`config.mk`:
```
export PLATFORM = asap7
export DESIGN_NAME = elastic_pipe_reg
export DESIGN_NICKNAME = d
export VERILOG_FILES = /design/src/rtl/elastic_pipe_reg.sv
export SDC_FILE = /design/constraint.sdc
export NUM_CORES = 1
export LEC_CHECK = 0
export BUFFER_PORTS_ARGS = -buffer_cell BUFx2_ASAP7_75t_R
export CORE_ASPECT_RATIO = 1.75
export CORE_MARGIN = 0.75
export CORE_UTILIZATION = 50
export CORNER = TC
export CTS_BUF_LIST = BUFx8_ASAP7_75t_R
export DETAILED_ROUTE_END_ITERATION = 8
export MAX_ROUTING_LAYER = M5
export PLACE_DENSITY = 0.76
export REMOVE_ABC_BUFFERS = 1
export SYNTH_ARGS = -nofsm -noshare
export SYNTH_HDL_FRONTEND = slang
export SYNTH_SLANG_ARGS = --single-unit
```
`constraint.sdc`:
```
# times in ps, capacitances in fF
create_clock -name clk -period 370 [get_ports clk]
set_input_delay 37 -clock clk [delete_from_list [all_inputs] [get_ports clk]]
set_output_delay 37 -clock clk [all_outputs]
set_load 2 [all_outputs]
```
`src/rtl/elastic_pipe_reg.sv`:
```
// Elastic pipeline stage: one-entry register or two-entry skid buffer with
// synchronous flush (with saturating discard counter) and synchronous reset.
//
// Handshake: an entry moves across a port only on a cycle where valid and
// ready are both high at the rising edge; valid never depends on ready.
module elastic_pipe_reg #(
  parameter int unsigned       DATA_W  = 16,
  parameter logic [DATA_W-1:0] NOP_VAL = '0,
  parameter bit                SKID_EN = 1'b1
) (
  input  logic              clk,
  input  logic              reset,
  input  logic              flush,
  input  logic              in_valid,
  output logic              in_ready,
  input  logic [DATA_W-1:0] in_data,
  output logic              out_valid,
  input  logic              out_ready,
  output logic [DATA_W-1:0] out_data,
  output logic [1:0]        occupancy,
  output logic [7:0]        flush_cnt
);

  // Encoding equals the held-entry count, so occupancy exposes the state directly.
  typedef enum logic [1:0] {
    ST_EMPTY = 2'd0,
    ST_ONE   = 2'd1,
    ST_FULL  = 2'd2
  } state_t;

  state_t            state_q, state_d;
  logic [DATA_W-1:0] main_q, main_d;
  logic [DATA_W-1:0] skid_q, skid_d;
  logic [7:0]        flush_cnt_q, flush_cnt_d;
  logic [8:0]        flush_sum;
  logic [1:0]        discard;
  logic              accept;
  logic              consume;

  assign accept    = in_valid & in_ready;
  assign consume   = out_valid & out_ready;
  assign out_valid = (state_q != ST_EMPTY);
  assign out_data  = out_valid ? main_q : NOP_VAL;
  assign occupancy = state_q;
  assign flush_cnt = flush_cnt_q;

  generate
    if (SKID_EN) begin : g_skid_ready
      logic rdy_q;
      always_ff @(posedge clk) begin
        if (reset) rdy_q <= 1'b1;
        else       rdy_q <= (state_d != ST_FULL);
      end
      // Reset gating keeps entries out while reset is held; out_ready never reaches here.
      assign in_ready = rdy_q & ~reset;
    end else begin : g_pass_ready
      assign in_ready = (~out_valid | out_ready) & ~reset;
    end
  endgenerate

  // Entries consumed on the flush cycle left normally and are not discards.
  assign discard     = flush ? (occupancy - {1'b0, consume}) : 2'd0;
  assign flush_sum   = {1'b0, flush_cnt_q} + {7'd0, discard};
  assign flush_cnt_d = flush_sum[8] ? 8'hFF : flush_sum[7:0];

  always_comb begin
    state_d = state_q;
    main_d  = main_q;
    skid_d  = skid_q;
    if (flush) begin
      state_d = ST_EMPTY;
      skid_d  = NOP_VAL;
    end else begin
      case (state_q)
        ST_EMPTY: begin
          if (accept) begin
            state_d = ST_ONE;
            main_d  = in_data;
          end
        end
        ST_ONE: begin
          if (accept && consume) begin
            main_d = in_data;
          end else if (accept) begin
            state_d = ST_FULL;
            skid_d  = in_data;
          end else if (consume) begin
            state_d = ST_EMPTY;
          end
        end
        ST_FULL: begin
          if (consume) begin
            state_d = ST_ONE;
            main_d  = skid_q;
            skid_d  = NOP_VAL;
          end
        end
        default: state_d = ST_EMPTY;
      endcase
    end
  end

  always_ff @(posedge clk) begin
    if (reset) begin
      state_q     <= ST_EMPTY;
      main_q      <= NOP_VAL;
      skid_q      <= NOP_VAL;
      flush_cnt_q <= 8'd0;
    end else begin
      state_q     <= state_d;
      main_q      <= main_d;
      skid_q      <= skid_d;
      flush_cnt_q <= flush_cnt_d;
    end
  end

endmodule
```
### Word-level counts from Yosys, hierarchy flattened

Index checks and enable logic that the tools add are counted.

* bits in latches: 0
* logic and storage cells: 45
* flip-flop bits (word level): 43
* memories kept: 0
* memory bits (read-only): 0
* input port bits: 21
* output and inout bits: 28
* memory bits (writable): 0

* multiplexer cells: 17
* reduce and logical (&&, ||, !) cells: 8
* div/mod/pow operators: 0
* multiply operators: 0
* equality and inequality tests: 8
* bitwise operators: 5
* $add $sub $neg: 2
* shifts and indexed selects: 0
* order comparisons: 0

Operators by type and width (count)
* 16-bit 2-to-1 mux: 6
* 16-bit case mux with 3 select lines: 1
* 16-bit case mux with 2 select lines: 1
* 2-bit 2-to-1 mux: 7
* 2-bit != test, second input constant: 6
* 8-bit by 2-bit adder with 9-bit output: 1
* 8-bit 2-to-1 mux: 1
* 2-bit case mux with 3 select lines: 1
* 5-bit AND reduction: 1
* 4-bit AND reduction: 1
* 2-bit nonzero test: 2
* 1-bit bitwise AND: 3
* 3-bit nonzero test: 1
* 2-bit by 1-bit == test with 1-bit output, second input constant: 1
* 2-bit == test, second input constant: 1
* 2-bit logical NOT: 1
* 1-bit inverter: 2
* 2-bit OR reduction: 1
* 2-bit by 1-bit subtractor with 2-bit output: 1
* 1-bit logical AND: 1

### Depth between registers and ports, before layout

Gate-level depths: netlist of the first run.

* word-level depth: 8
* mapped depth: 10
* depth with buffers taken out: 9

### Worst setup path before layout of the first run

Ideal clock, no wire load.

* kind: flip-flop to flip-flop
* from: reg state_q[0], in the netlist occupancy[0]
* to: reg flush_cnt_q[1], in the netlist flush_cnt[1]
* data required time: 348.5 ps
* arrival: 352.5 ps
* clock period less this slack: 374.0 ps
* setup time: 21.5 ps
* path buffers: 1
* slack: -4.0 ps
* cell stages (with the launch flop): 11
* cell sequence: DFFHQNx1 INVx2 OR3x1 BUFx2 AO21x1 NOR2x1 FAx1 OR4x1 OR3x1 OR2x2 AOI21x1

* word-level cells in the longest chain between the ends: 6

RTL lines
* start: declaration: RTL line 31 `state_t state_q, state_d;`
* start signal: assignment: RTL line 110 `state_q <= state_d;`
* 2-bit nonzero test: RTL line 42 `assign out_valid = (state_q != ST_EMPTY);`
* 1-bit bitwise AND: RTL line 41 `assign consume = out_valid & out_ready;`
* 2-bit by 1-bit subtractor with 2-bit output *: RTL line 62 `assign discard = flush ? (occupancy - {1'b0, consume}) : 2'd0;`
* 2-bit 2-to-1 mux *: RTL line 62
* 8-bit by 2-bit adder with 9-bit output *: RTL line 63 `assign flush_sum = {1'b0, flush_cnt_q} + {7'd0, discard};`
* 8-bit 2-to-1 mux *: RTL line 64 `assign flush_cnt_d = flush_sum[8] ? 8'hFF : flush_sum[7:0];`
* end signal: assignment: RTL line 113 `flush_cnt_q <= flush_cnt_d;`
* end: declaration: RTL line 34 `logic [7:0] flush_cnt_q, flush_cnt_d;`

Mark *: on every way between the ends. The rest lies on a longest branch, timed or not.
A chain may end at the register's enable or synchronous reset.

### Worst setup path in the final report of the first run

Same ends and word-level chain as after synthesis.

==> results of run 1 <==
==> sequential cells by signal (all words and copies together), names as in the netlist <==
register and cells:
flush_cnt 8, main_q 16, g_skid_ready.rdy_q 1, skid_q 16, occupancy 2
==> metrics by stage <==
stage | instances | hold WS [ps] | TNS (ps) | setup WS (ps) | utilization
floorplan | 269 | 31.7 | -575 | -85.1 | -
global placement | 406 | 64.3 | 0 | 19.4 | 0.576
detailed placement | 406 | 64.4 | 0 | 13.0 | 0.576
CTS | 414 | 21.2 | 0 | 14.7 | 0.591
global route | 414 | 22.9 | 0 | 2.15 | 0.591
finish | 414 | 23.2 | 0 | 13.5 | 0.591
==> per-layer routing <==
metal	routed length, um	vias up
M6	0	0
M3	386	127
M2	244	1368
M7	0	-
M1	-	1051
M5	23	0
M4	47	26
==> report_power, final <==
part           switching, mW  leakage, nW  total, mW  internal, mW
Clock                 0.0470         1.37     0.0958        0.0488
Sequential           0.00287         9.48      0.146         0.144
Combinational         0.0191         27.2     0.0380        0.0188
Total                 0.0690         38.1      0.280         0.211
==> worst max path at each step <==
stage	slack (ps)	cells past startpoint	to
final	13	9	flush_cnt[1]
after global routing	2	9	flush_cnt[1]
after CTS	15	9	flush_cnt[1]
after detailed placement	13	9	flush_cnt[1]
after global placement	19	9	flush_cnt[1]
after floorplan	-85	9	flush_cnt[1]
==> cell usage in the layout, fill, tap and decap left out <==
cell type  netlist  routed
NOR2x1          19      19
XNOR2x2          2       2
BUFx8            0       5
INVx2            1       1
INVx1           48      49
AND4x1           2       2
AND3x1          34      34
OR5x1            2       2
AO21x1          18      18
DFFHQNx1        43      43
OAI21x1          1       1
AO22x2           1       1
OR2x2            2       2
BUFx3            3       7
NAND2x1          3       3
FAx1             1       1
OA211x2         18      18
OR4x1            2       2
NOR2x2           1       1
OR3x1            4       4
OA21x2          18      18
AOI21x1          8       8
BUFx2           10      48
OR2x6            1       1
INVx3            1       3
AO211x2         17      17
AND2x2          20      20
AOI211x1         2       2
==> area by class of cell <==
class / count / area [sq um]
fillers: 398 / 29.1
repair buffers: 55 / 4.11
flip-flops and latches: 43 / 12.5
multi-input cells: 176 / 19.7
well taps: 82 / 2.39
clock inverters: 3 / 0.190
clock buffers: 5 / 0.875
inverters: 50 / 2.23
==> logic make-up after synthesis <==
family / after synthesis / share of synthesized area
AND/OR/NAND/NOR: 90 / 0.222
AO/OA/AOI/OAI: 83 / 0.301
adder cells (fa/ha/maj): 1 / 0.00558
flip-flops: 43 / 0.343
buffers and inverters: 70 / 0.119
XOR/XNOR: 2 / 0.00877
==> flow_metrics.env, run 1 <==
export IMPL_run_status="completed"
export IMPL_number_of_buffers_inserted_during_clock_tree_synthesis=5
export IMPL_power_density_nw_per_um2=6670
export IMPL_setup_viol_count_final=0
export IMPL_tightestPinTransition_ps=135
export IMPL_h_tree_depth=2
export IMPL_clk_pin_slew_ps=17
export IMPL_worstPathArrival_ps=391
export IMPL_die_area_sq_um=102
export IMPL_synth_sequential_area_ratio=0.343
export IMPL_die_width_um=7.97
export IMPL_busiest_layer="M3"
export IMPL_timing_critical_path_mode_cell="OR3x1"
export IMPL_fin_area_sq_um=42.0
export IMPL_p_leak_nw=38.1
export IMPL_placement_io_buffers=48
export IMPL_cts_tree="built"
export IMPL_netlist_top_cells_count="48 x INVx1, 43 x DFFHQNx1, 34 x AND3x1"
export IMPL_syn_area_per_cell_sq_um=0.127
export IMPL_crit_reg2reg_launch="occupancy[0]"
export IMPL_number_of_global_route_vias_before_repair=2631
export IMPL_ys_warn_count=1
export IMPL_routed_wire_length_per_instance_um=1.70
export IMPL_nets=353
export IMPL_fmax_mhz=2800
export IMPL_vias_per_cell=6.21
export IMPL_skew_ps=2.19
export IMPL_timing_rr_end="flush_cnt[1]"
export IMPL_worst_endpoint_required_ps=404
export IMPL_timing_critical_path_slowest_cell_delay_ps=65
export IMPL_syn_std_cell_area_sq_um=36.6
export IMPL_synth_async_reset_ratio=0
export IMPL_timing_hold_worst_start="reset"
export IMPL_grt_m3_usage=0.212
export IMPL_first_pass_iters=3
export IMPL_report_final_slew_viol_count=0
export IMPL_yosysMostFrequentCell="INVx1"
export IMPL_routed_wirelength_um=702
export IMPL_yosys_register_bits=43
export IMPL_grt_use_m4=0.0215
export IMPL_core_sq_um=71.1
export IMPL_post_synth_num_cell_types=29
export IMPL_num_io_pins=49
export IMPL_post_synth_inst_count=289
export IMPL_design_power_total_uw=280
export IMPL_effective_utilization_at_floorplan=0.514
export IMPL_placement_cell_area_sq_um=41.0
export IMPL_post_route_drc_count=0
export IMPL_cts_root_buffer="BUFx8"
export IMPL_ir_worst_vdd_mv=2.97
export IMPL_post_synth_main_area_contributors="DFFHQNx1 34%, AO211x2 11%, AND3x1 8.1%"
export IMPL_cts_post_setup_buffers_inserted=0
export IMPL_critical_path_top_delay_family="simple AND/OR/NAND/NOR gates"
export IMPL_hpwl_reported_at_the_end_of_detailed_placement_um=497
export IMPL_rsz_0062_raised_after_global_routing="no"
export IMPL_insertion_delay_of_the_later_clocked_pin_in_the_worst_skew_pair_ps=48
export IMPL_vias=2572
export IMPL_grt_overflow_total=0
export IMPL_globalRouteTotalUtil=0.119
export IMPL_timing_hold_worst_endpoint="flush_cnt[3]"
export IMPL_timing_final_crit_share=0.964
export IMPL_rrSetupSlack_ps=13
export IMPL_critPathKind="flip-flop to flip-flop"
export IMPL_synth_main_ff_cell="DFFHQNx1"
export IMPL_min_period_ps=357
export IMPL_gp_congestion=0.581
export IMPL_route_antenna_remaining_nets=0
export IMPL_clockBufferDepth=2
export IMPL_timing_critical_path_from="occupancy[0]"
export IMPL_cts_sink_count=43
export IMPL_critPathBufInv=1
export IMPL_critPathLaunchType="flip-flop"
export IMPL_ff2ff_path_depth=9
export IMPL_post_cts_resized_instances=0
export IMPL_largest_net_degree_at_the_start_of_global_routing=21
export IMPL_min_path_cells=2
export IMPL_yosys_area_top_type_share=0.343
export IMPL_worst_path_max_delay_cell="DFFHQNx1"
export IMPL_synth_top_cell_by_area="DFFHQNx1"
export IMPL_drt_first_iter_violations=32
export IMPL_cap_viol_max_count=0
export IMPL_worst_slew_slack_as_a_fraction_of_its_limit=0.579
export IMPL_area_delta_synth_final_pct=14.9
export IMPL_post_route_cells_drive_above_1_share=0.434
export IMPL_grt_m2_usage=0.173
export IMPL_critical_path_max_fanout=5
export IMPL_finalHoldViolations=0
export IMPL_antenna_cells=0
export IMPL_crit_chain="INVx2 -> OR3x1 -> AO21x1 -> NOR2x1 -> FAx1 -> OR4x1 -> OR3x1 -> OR2x2 -> AOI21x1"
export IMPL_std_cell_rows=41
export IMPL_die_h_um=12.8
export IMPL_cts_hold_buffers_added=0
export IMPL_worstHoldPathType="primary input to flip-flop"
export IMPL_crit_path_end_kind="flip-flop"
export IMPL_grt_first_pass_wirelength_um=1160
Power figures use the tool's default switching activity.
==> run 2: changes to the inputs <==
--- a/config.mk
+++ b/config.mk
@@ -5,6 +5,7 @@
 export SDC_FILE = /design/constraint.sdc
 export NUM_CORES = 1
 export LEC_CHECK = 0
+export ABC_AREA = 1
 export BUFFER_PORTS_ARGS = -buffer_cell BUFx2_ASAP7_75t_R
 export CORE_ASPECT_RATIO = 1.75
 export CORE_MARGIN = 0.75
==> run 2 against run 1 <==
Compared with the run above: combinational power shrank 21%; register-to-register slack improved by 21 ps; wire length down 13%; die area down 0.71%; synthesized area down 0.84%; clock skew is 0.37 ps higher; setup slack improved by 13 ps; hold slack got worse by 1.3 ps; critical path depth down 5; sequential share of layout area hardly changed; critical endpoint is now out_data[4]; largest power group unchanged.
==> flow_metrics.env, run 2 <==
export IMPL_std_cell_rows=41
export IMPL_grt_first_pass_wirelength_um=1030
export IMPL_report_final_slew_viol_count=0
export IMPL_vias_per_cell=5.63
export IMPL_gp_congestion=0.560
export IMPL_yosys_register_bits=43
export IMPL_worst_slew_slack_as_a_fraction_of_its_limit=0.423
export IMPL_cts_post_setup_buffers_inserted=0
export IMPL_largest_net_degree_at_the_start_of_global_routing=34
export IMPL_grt_use_m4=0.0202
export IMPL_synth_async_reset_ratio=0
export IMPL_tightestPinTransition_ps=185
export IMPL_routed_wire_length_per_instance_um=1.44
export IMPL_yosys_area_share_adder=0.00563
export IMPL_h_tree_depth=2
export IMPL_xor_xnor_share_of_the_synthesized_area=0.0221
export IMPL_synth_comb_area_leader="compound AO/OA/AOI/OAI gates"
export IMPL_finalHoldViolations=0
export IMPL_grt_m3_usage=0.194
export IMPL_synth_main_ff_cell="DFFHQNx1"
export IMPL_skew_ps=2.55
export IMPL_layout_common_cells="60 x AOI21x1, 52 x NAND2x1, 50 x INVx1"
export IMPL_leading_cell_type_in_the_layout_fill_and_taps_excluded="AOI21x1"
export IMPL_switching_share=0.261
export IMPL_sequential_power_share=0.529
export IMPL_timing_final_crit_share=0.927
export IMPL_min_period_ps=343
export IMPL_clk_pin_slew_ps=17
export IMPL_fmax_mhz=2910
export IMPL_rsz_0062_raised_after_global_routing="no"
export IMPL_cts_hold_buffers_added=0
export IMPL_n_fill_cell=422
export IMPL_critical_path_max_fanout=16
export IMPL_synth_sequential_area_ratio=0.346
export IMPL_routed_wirelength_um=613
export IMPL_ys_warn_count=1
export IMPL_clkPwrFrac=0.360
export IMPL_yosys_area_top_type_share=0.346
export IMPL_die_h_um=12.8
export IMPL_busiest_layer="M3"
export IMPL_die_width_um=7.94
export IMPL_crit_path_end_kind="primary output"
export IMPL_number_of_buffers_inserted_during_clock_tree_synthesis=5
export IMPL_ir_worst_vdd_mv=2.62
export IMPL_post_synth_main_area_contributors="DFFHQNx1 35%, AOI21x1 19%, NAND2x1 13%"
export IMPL_die_area_sq_um=101
export IMPL_vias=2405
export IMPL_insertion_delay_of_the_later_clocked_pin_in_the_worst_skew_pair_ps=49
export IMPL_syn_std_cell_area_sq_um=36.3
export IMPL_synth_top_cell_by_area="DFFHQNx1"
export IMPL_hpwl_reported_at_the_end_of_detailed_placement_um=448
export IMPL_effective_utilization_at_floorplan=0.510
export IMPL_totalNegativeSetupSlack_ps=0
export IMPL_post_synth_inst_count=301
export IMPL_power_report_internal_total_uw=199
export IMPL_run_status="completed"
export IMPL_area_delta_synth_final_pct=15.8
export IMPL_first_pass_iters=2
export IMPL_worstHoldPathType="primary input to flip-flop"
export IMPL_worst_endpoint_required_ps=333
export IMPL_core_sq_um=71.1
export IMPL_post_route_cells_drive_above_1_share=0.220
export IMPL_syn_area_per_cell_sq_um=0.121
export IMPL_synthSimpleGateAreaFrac=0.259
export IMPL_globalRouteTotalUtil=0.106
export IMPL_grt_overflow_total=0
export IMPL_post_route_drc_count=0
export IMPL_nets=366
export IMPL_post_synth_num_cell_types=24
export IMPL_post_layout_util=0.590
export IMPL_placement_io_buffers=48
export IMPL_clockBufferDepth=2
export IMPL_setup_viol_count_final=0
export IMPL_cts_root_buffer="BUFx8"
export IMPL_antenna_cells=0
export IMPL_final_hold_worst_slack_ps=21.9
export IMPL_yosysMostFrequentCell="AOI21x1"
export IMPL_cts_tree="built"
export IMPL_number_of_global_route_vias_before_repair=2493
export IMPL_rrSetupSlack_ps=35
export IMPL_synth_compound_gate_area_share=0.259
export IMPL_cts_sink_count=43
export IMPL_critPathKind="flip-flop to primary output"
export IMPL_post_cts_resized_instances=0
export IMPL_power_density_nw_per_um2=6420
export IMPL_p_leak_nw=35.1
export IMPL_worstPathArrival_ps=306
export IMPL_critPathLaunchType="flip-flop"
export IMPL_netlist_top_cells_count="60 x AOI21x1, 52 x NAND2x1, 49 x INVx1"
export IMPL_grt_m2_usage=0.142
export IMPL_route_antenna_remaining_nets=0
export IMPL_power_net_switching_uw=70.4
export IMPL_drt_first_iter_violations=9
export IMPL_num_io_pins=49
export IMPL_cap_viol_max_count=0
export IMPL_share_comb_of_total_power=0.112
[run 2: power groups by stage]
stage | clock network [mW] | logic [mW] | registers, mW
floorplan | 0 | 0.0197 | 0.147
global placement | 0 | 0.0303 | 0.147
detailed placement | 0 | 0.0305 | 0.147
CTS | 0.0976 | 0.0306 | 0.143
global route | 0.102 | 0.0319 | 0.142
finish | 0.0969 | 0.0302 | 0.143
[run 2: layout make-up]
class | instances | area [sq um] | area share
repair buffers | 53 | 3.94 | 0.0938
inverters | 51 | 2.26 | 0.0538
flip-flops and latches | 43 | 12.5 | 0.299
multi-input cells | 190 | 19.8 | 0.472
clock inverters | 3 | 0.190 | 0.00451
well taps | 82 | 2.39 | 0.0569
clock buffers | 5 | 0.875 | 0.0208
[run 2: metrics by stage]
step,area [sq um],power (mW),cells,setup WS (ps)
2_1_floorplan,34.6,0.167,284,30.0
3_3_place_gp,40.9,0.178,419,48.3
3_5_place_dp,40.9,0.178,419,35.3
4_1_cts,42.0,0.271,427,25.7
5_1_grt,42.0,0.277,427,13.0
6_report,42.0,0.270,427,26.8
[run 2: cell families (layout without fill, tap and decap cells)]
family | Yosys count | after routing
and+or+nand+nor | 103 | 103
AOI/OAI and AO/OA | 81 | 81
buffers and inverters | 68 | 112
DFF | 43 | 43
xor gates and xnor gates | 5 | 5
adders and majority gates | 1 | 1
[run 2: layer usage]
| metal | routed length, um | vias up |
|---|---|---|
| M5 | 27 | 0 |
| M7 | 0 | - |
| M6 | 0 | 0 |
| M4 | 32 | 33 |
| M2 | 200 | 1258 |
| M1 | - | 1019 |
| M3 | 352 | 95 |
[run 2: critical path, cell delays in order (launching register included)]
cell and delay, ps:
DFFHQNx1 77, NAND2x1 26, INVx1 90, NOR2x1 32, BUFx2 31
[run 2: worst paths after layout]
path	startpoint	endpoint	depth (start not counted)
worst max register to register	occupancy[1]	flush_cnt[5]	10
worst max-delay path	occupancy[0]	out_data[4]	4
worst min register to register	flush_cnt[7]	flush_cnt[7]	1
worst min-delay path	out_ready	g_skid_ready.rdy_q	3
==> run 3: changes to the inputs <==
--- a/config.mk
+++ b/config.mk
@@ -14,7 +14,7 @@
 export CTS_BUF_LIST = BUFx8_ASAP7_75t_R
 export DETAILED_ROUTE_END_ITERATION = 8
 export MAX_ROUTING_LAYER = M5
-export PLACE_DENSITY = 0.76
+export PLACE_DENSITY = 0.74
 export REMOVE_ABC_BUFFERS = 1
 export SYNTH_ARGS = -nofsm -noshare
 export SYNTH_HDL_FRONTEND = slang
==> constraint.sdc (replaced) <==
# times in ps, capacitances in fF
create_clock -name clk -period 400 [get_ports clk]
set_input_delay 40 -clock clk [delete_from_list [all_inputs] [get_ports clk]]
set_output_delay 40 -clock clk [all_outputs]
set_load 2 [all_outputs]
==> run 3 against run 2 <==
Compared with the run above: global-route usage is essentially flat; critical path depth is the same; wire length grew 2.3%; power shrank 2.7%; cell area grew 0.49%; sequential power shrank 8%; clock skew shrank 0.79 ps; setup slack gained 28 ps; clock power grew 5%.
==> flow_metrics.env, run 3 (synthesis results as in run 2) <==
export IMPL_vias=2494
export IMPL_h_tree_depth=2
export IMPL_timing_rr_end="flush_cnt[5]"
export IMPL_totalNegativeSetupSlack_ps=0
export IMPL_grt_first_pass_wirelength_um=1020
export IMPL_setup_viol_count_final=0
export IMPL_antenna_cells=0
export IMPL_largest_net_degree_at_the_start_of_global_routing=34
export IMPL_finalHoldViolations=0
export IMPL_skew_ps=1.76
export IMPL_placedCellCount=419
export IMPL_worst_endpoint_required_ps=360
export IMPL_clockBufferDepth=2
export IMPL_leading_cell_type_in_the_layout_fill_and_taps_excluded="AOI21x1"
export IMPL_cts_hold_buffers_added=0
export IMPL_critPathLaunchType="flip-flop"
export IMPL_core_sq_um=71.1
export IMPL_cts_root_buffer="BUFx8"
export IMPL_min_path_cells=3
export IMPL_tightestPinTransition_ps=186
export IMPL_power_density_nw_per_um2=6220
export IMPL_crit_reg2reg_launch="occupancy[1]"
export IMPL_critPathKind="flip-flop to primary output"
export IMPL_min_period_ps=345
export IMPL_std_cell_rows=41
export IMPL_rrSetupSlack_ps=67
export IMPL_clk_pin_slew_ps=16
export IMPL_ir_worst_vdd_mv=2.13
export IMPL_timing_final_crit_share=0.862
export IMPL_worstHoldPathType="primary input to flip-flop"
export IMPL_num_io_pins=49
export IMPL_vias_per_cell=5.84
export IMPL_run_status="completed"
export IMPL_gp_congestion=0.591
export IMPL_drt_first_iter_violations=14
export IMPL_globalRouteTotalUtil=0.106
export IMPL_post_route_drc_count=0
export IMPL_die_area_sq_um=101
export IMPL_worst_slew_slack_as_a_fraction_of_its_limit=0.420
export IMPL_ff2ff_path_depth=10
export IMPL_critical_path_max_fanout=16
export IMPL_grt_overflow_total=0
export IMPL_cts_post_setup_buffers_inserted=0
export IMPL_layout_common_cells="60 x AOI21x1, 52 x NAND2x1, 50 x INVx1"
export IMPL_post_cts_resized_instances=0
export IMPL_cts_tree="built"
export IMPL_post_route_cells_drive_above_1_share=0.220
export IMPL_routed_wire_length_per_instance_um=1.47
export IMPL_area_delta_synth_final_pct=16.3
export IMPL_timing_hold_worst_start="out_ready"
export IMPL_die_width_um=7.94
export IMPL_rsz_0062_raised_after_global_routing="no"
export IMPL_die_h_um=12.8
export IMPL_stdcell_count=427
export IMPL_number_of_global_route_vias_before_repair=2372
export IMPL_timing_hold_worst_endpoint="g_skid_ready.rdy_q"
export IMPL_route_antenna_remaining_nets=0
export IMPL_cap_viol_max_count=0
export IMPL_number_of_buffers_inserted_during_clock_tree_synthesis=5
export IMPL_fmax_mhz=2900
export IMPL_hpwl_reported_at_the_end_of_detailed_placement_um=447
export IMPL_routed_wirelength_um=627
export IMPL_insertion_delay_of_the_later_clocked_pin_in_the_worst_skew_pair_ps=48
export IMPL_report_final_slew_viol_count=0
export IMPL_p_leak_nw=35.5
export IMPL_placement_io_buffers=48
export IMPL_effective_utilization_at_floorplan=0.510
export IMPL_nets=366
export IMPL_worstPathArrival_ps=305
export IMPL_first_pass_iters=2
export IMPL_crit_path_end_kind="primary output"
export IMPL_cts_sink_count=43
-- run 3: cell types whose count changed in the layout (fill, tap and decap cells not counted), sizes merged --
| cell | delta |
|---|---|
| BUF | +2 |
| INV | -2 |
-- run 3: how the worst max path moves through the flow --
| stage | startpoint | endpoint | slack (ps) | depth (start not counted) |
|---|---|---|---|---|
| 6_report | occupancy[0] | out_data[11] | 55 | 4 |
| 3_3_place_gp | occupancy[1] | flush_cnt[5] | 76 | 10 |
| 2_1_floorplan | occupancy[1] | skid_q[0] | 60 | 5 |
| 4_1_cts | occupancy[0] | out_data[11] | 49 | 4 |
| 5_1_grt | occupancy[0] | out_data[6] | 40 | 4 |
| 3_5_place_dp | occupancy[1] | flush_cnt[5] | 69 | 10 |
-- run 3: cell type report --
class,instances,area [sq um]
Clock inverter,1,0.0437
Clock buffer,7,1.22
Sequential cell,43,12.5
Timing Repair Buffer,53,3.94
Multi-Input combinational cell,190,19.8
Inverter,51,2.26
Tap cell,82,2.39
Fill cell,397,28.9
-- run 3: per-stage QoR --
stage	utilization	setup slack [ps]	area [sq um]	hold slack (ps)	power [mW]
after CTS	0.593	49.0	42.2	25.8	0.264
after global routing	0.593	40.3	42.2	27.0	0.269
final	0.593	55.2	42.2	27.2	0.262
after detailed placement	0.575	68.6	40.9	54.5	0.165
after global placement	0.575	75.7	40.9	53.5	0.164
after floorplan	-	60.0	34.6	34.7	0.154
-- run 3: routing by layer --
layer	routed length [um]	share of wire	vias to the layer above	track usage
M1	-	-	1019	-
M2	207	0.33	1324	0.159
M3	348	0.56	120	0.179
M4	44	0.070	31	0.0211
M5	26	0.041	0	0.0319
M6	0	0	0	-
M7	0	0	-	-
-- run 3: critical path, stage by stage (launching register included) --
cell,delay [ps]
DFFHQNx1,77
NAND2x1,25
INVx1,88
NOR2x1,31
BUFx2,30
-- run 3: report_power, final --
group | internal, mW | switching, mW
sequential | 0.130 | 0.00180
combinational | 0.00920 | 0.0189
clock | 0.0597 | 0.0425
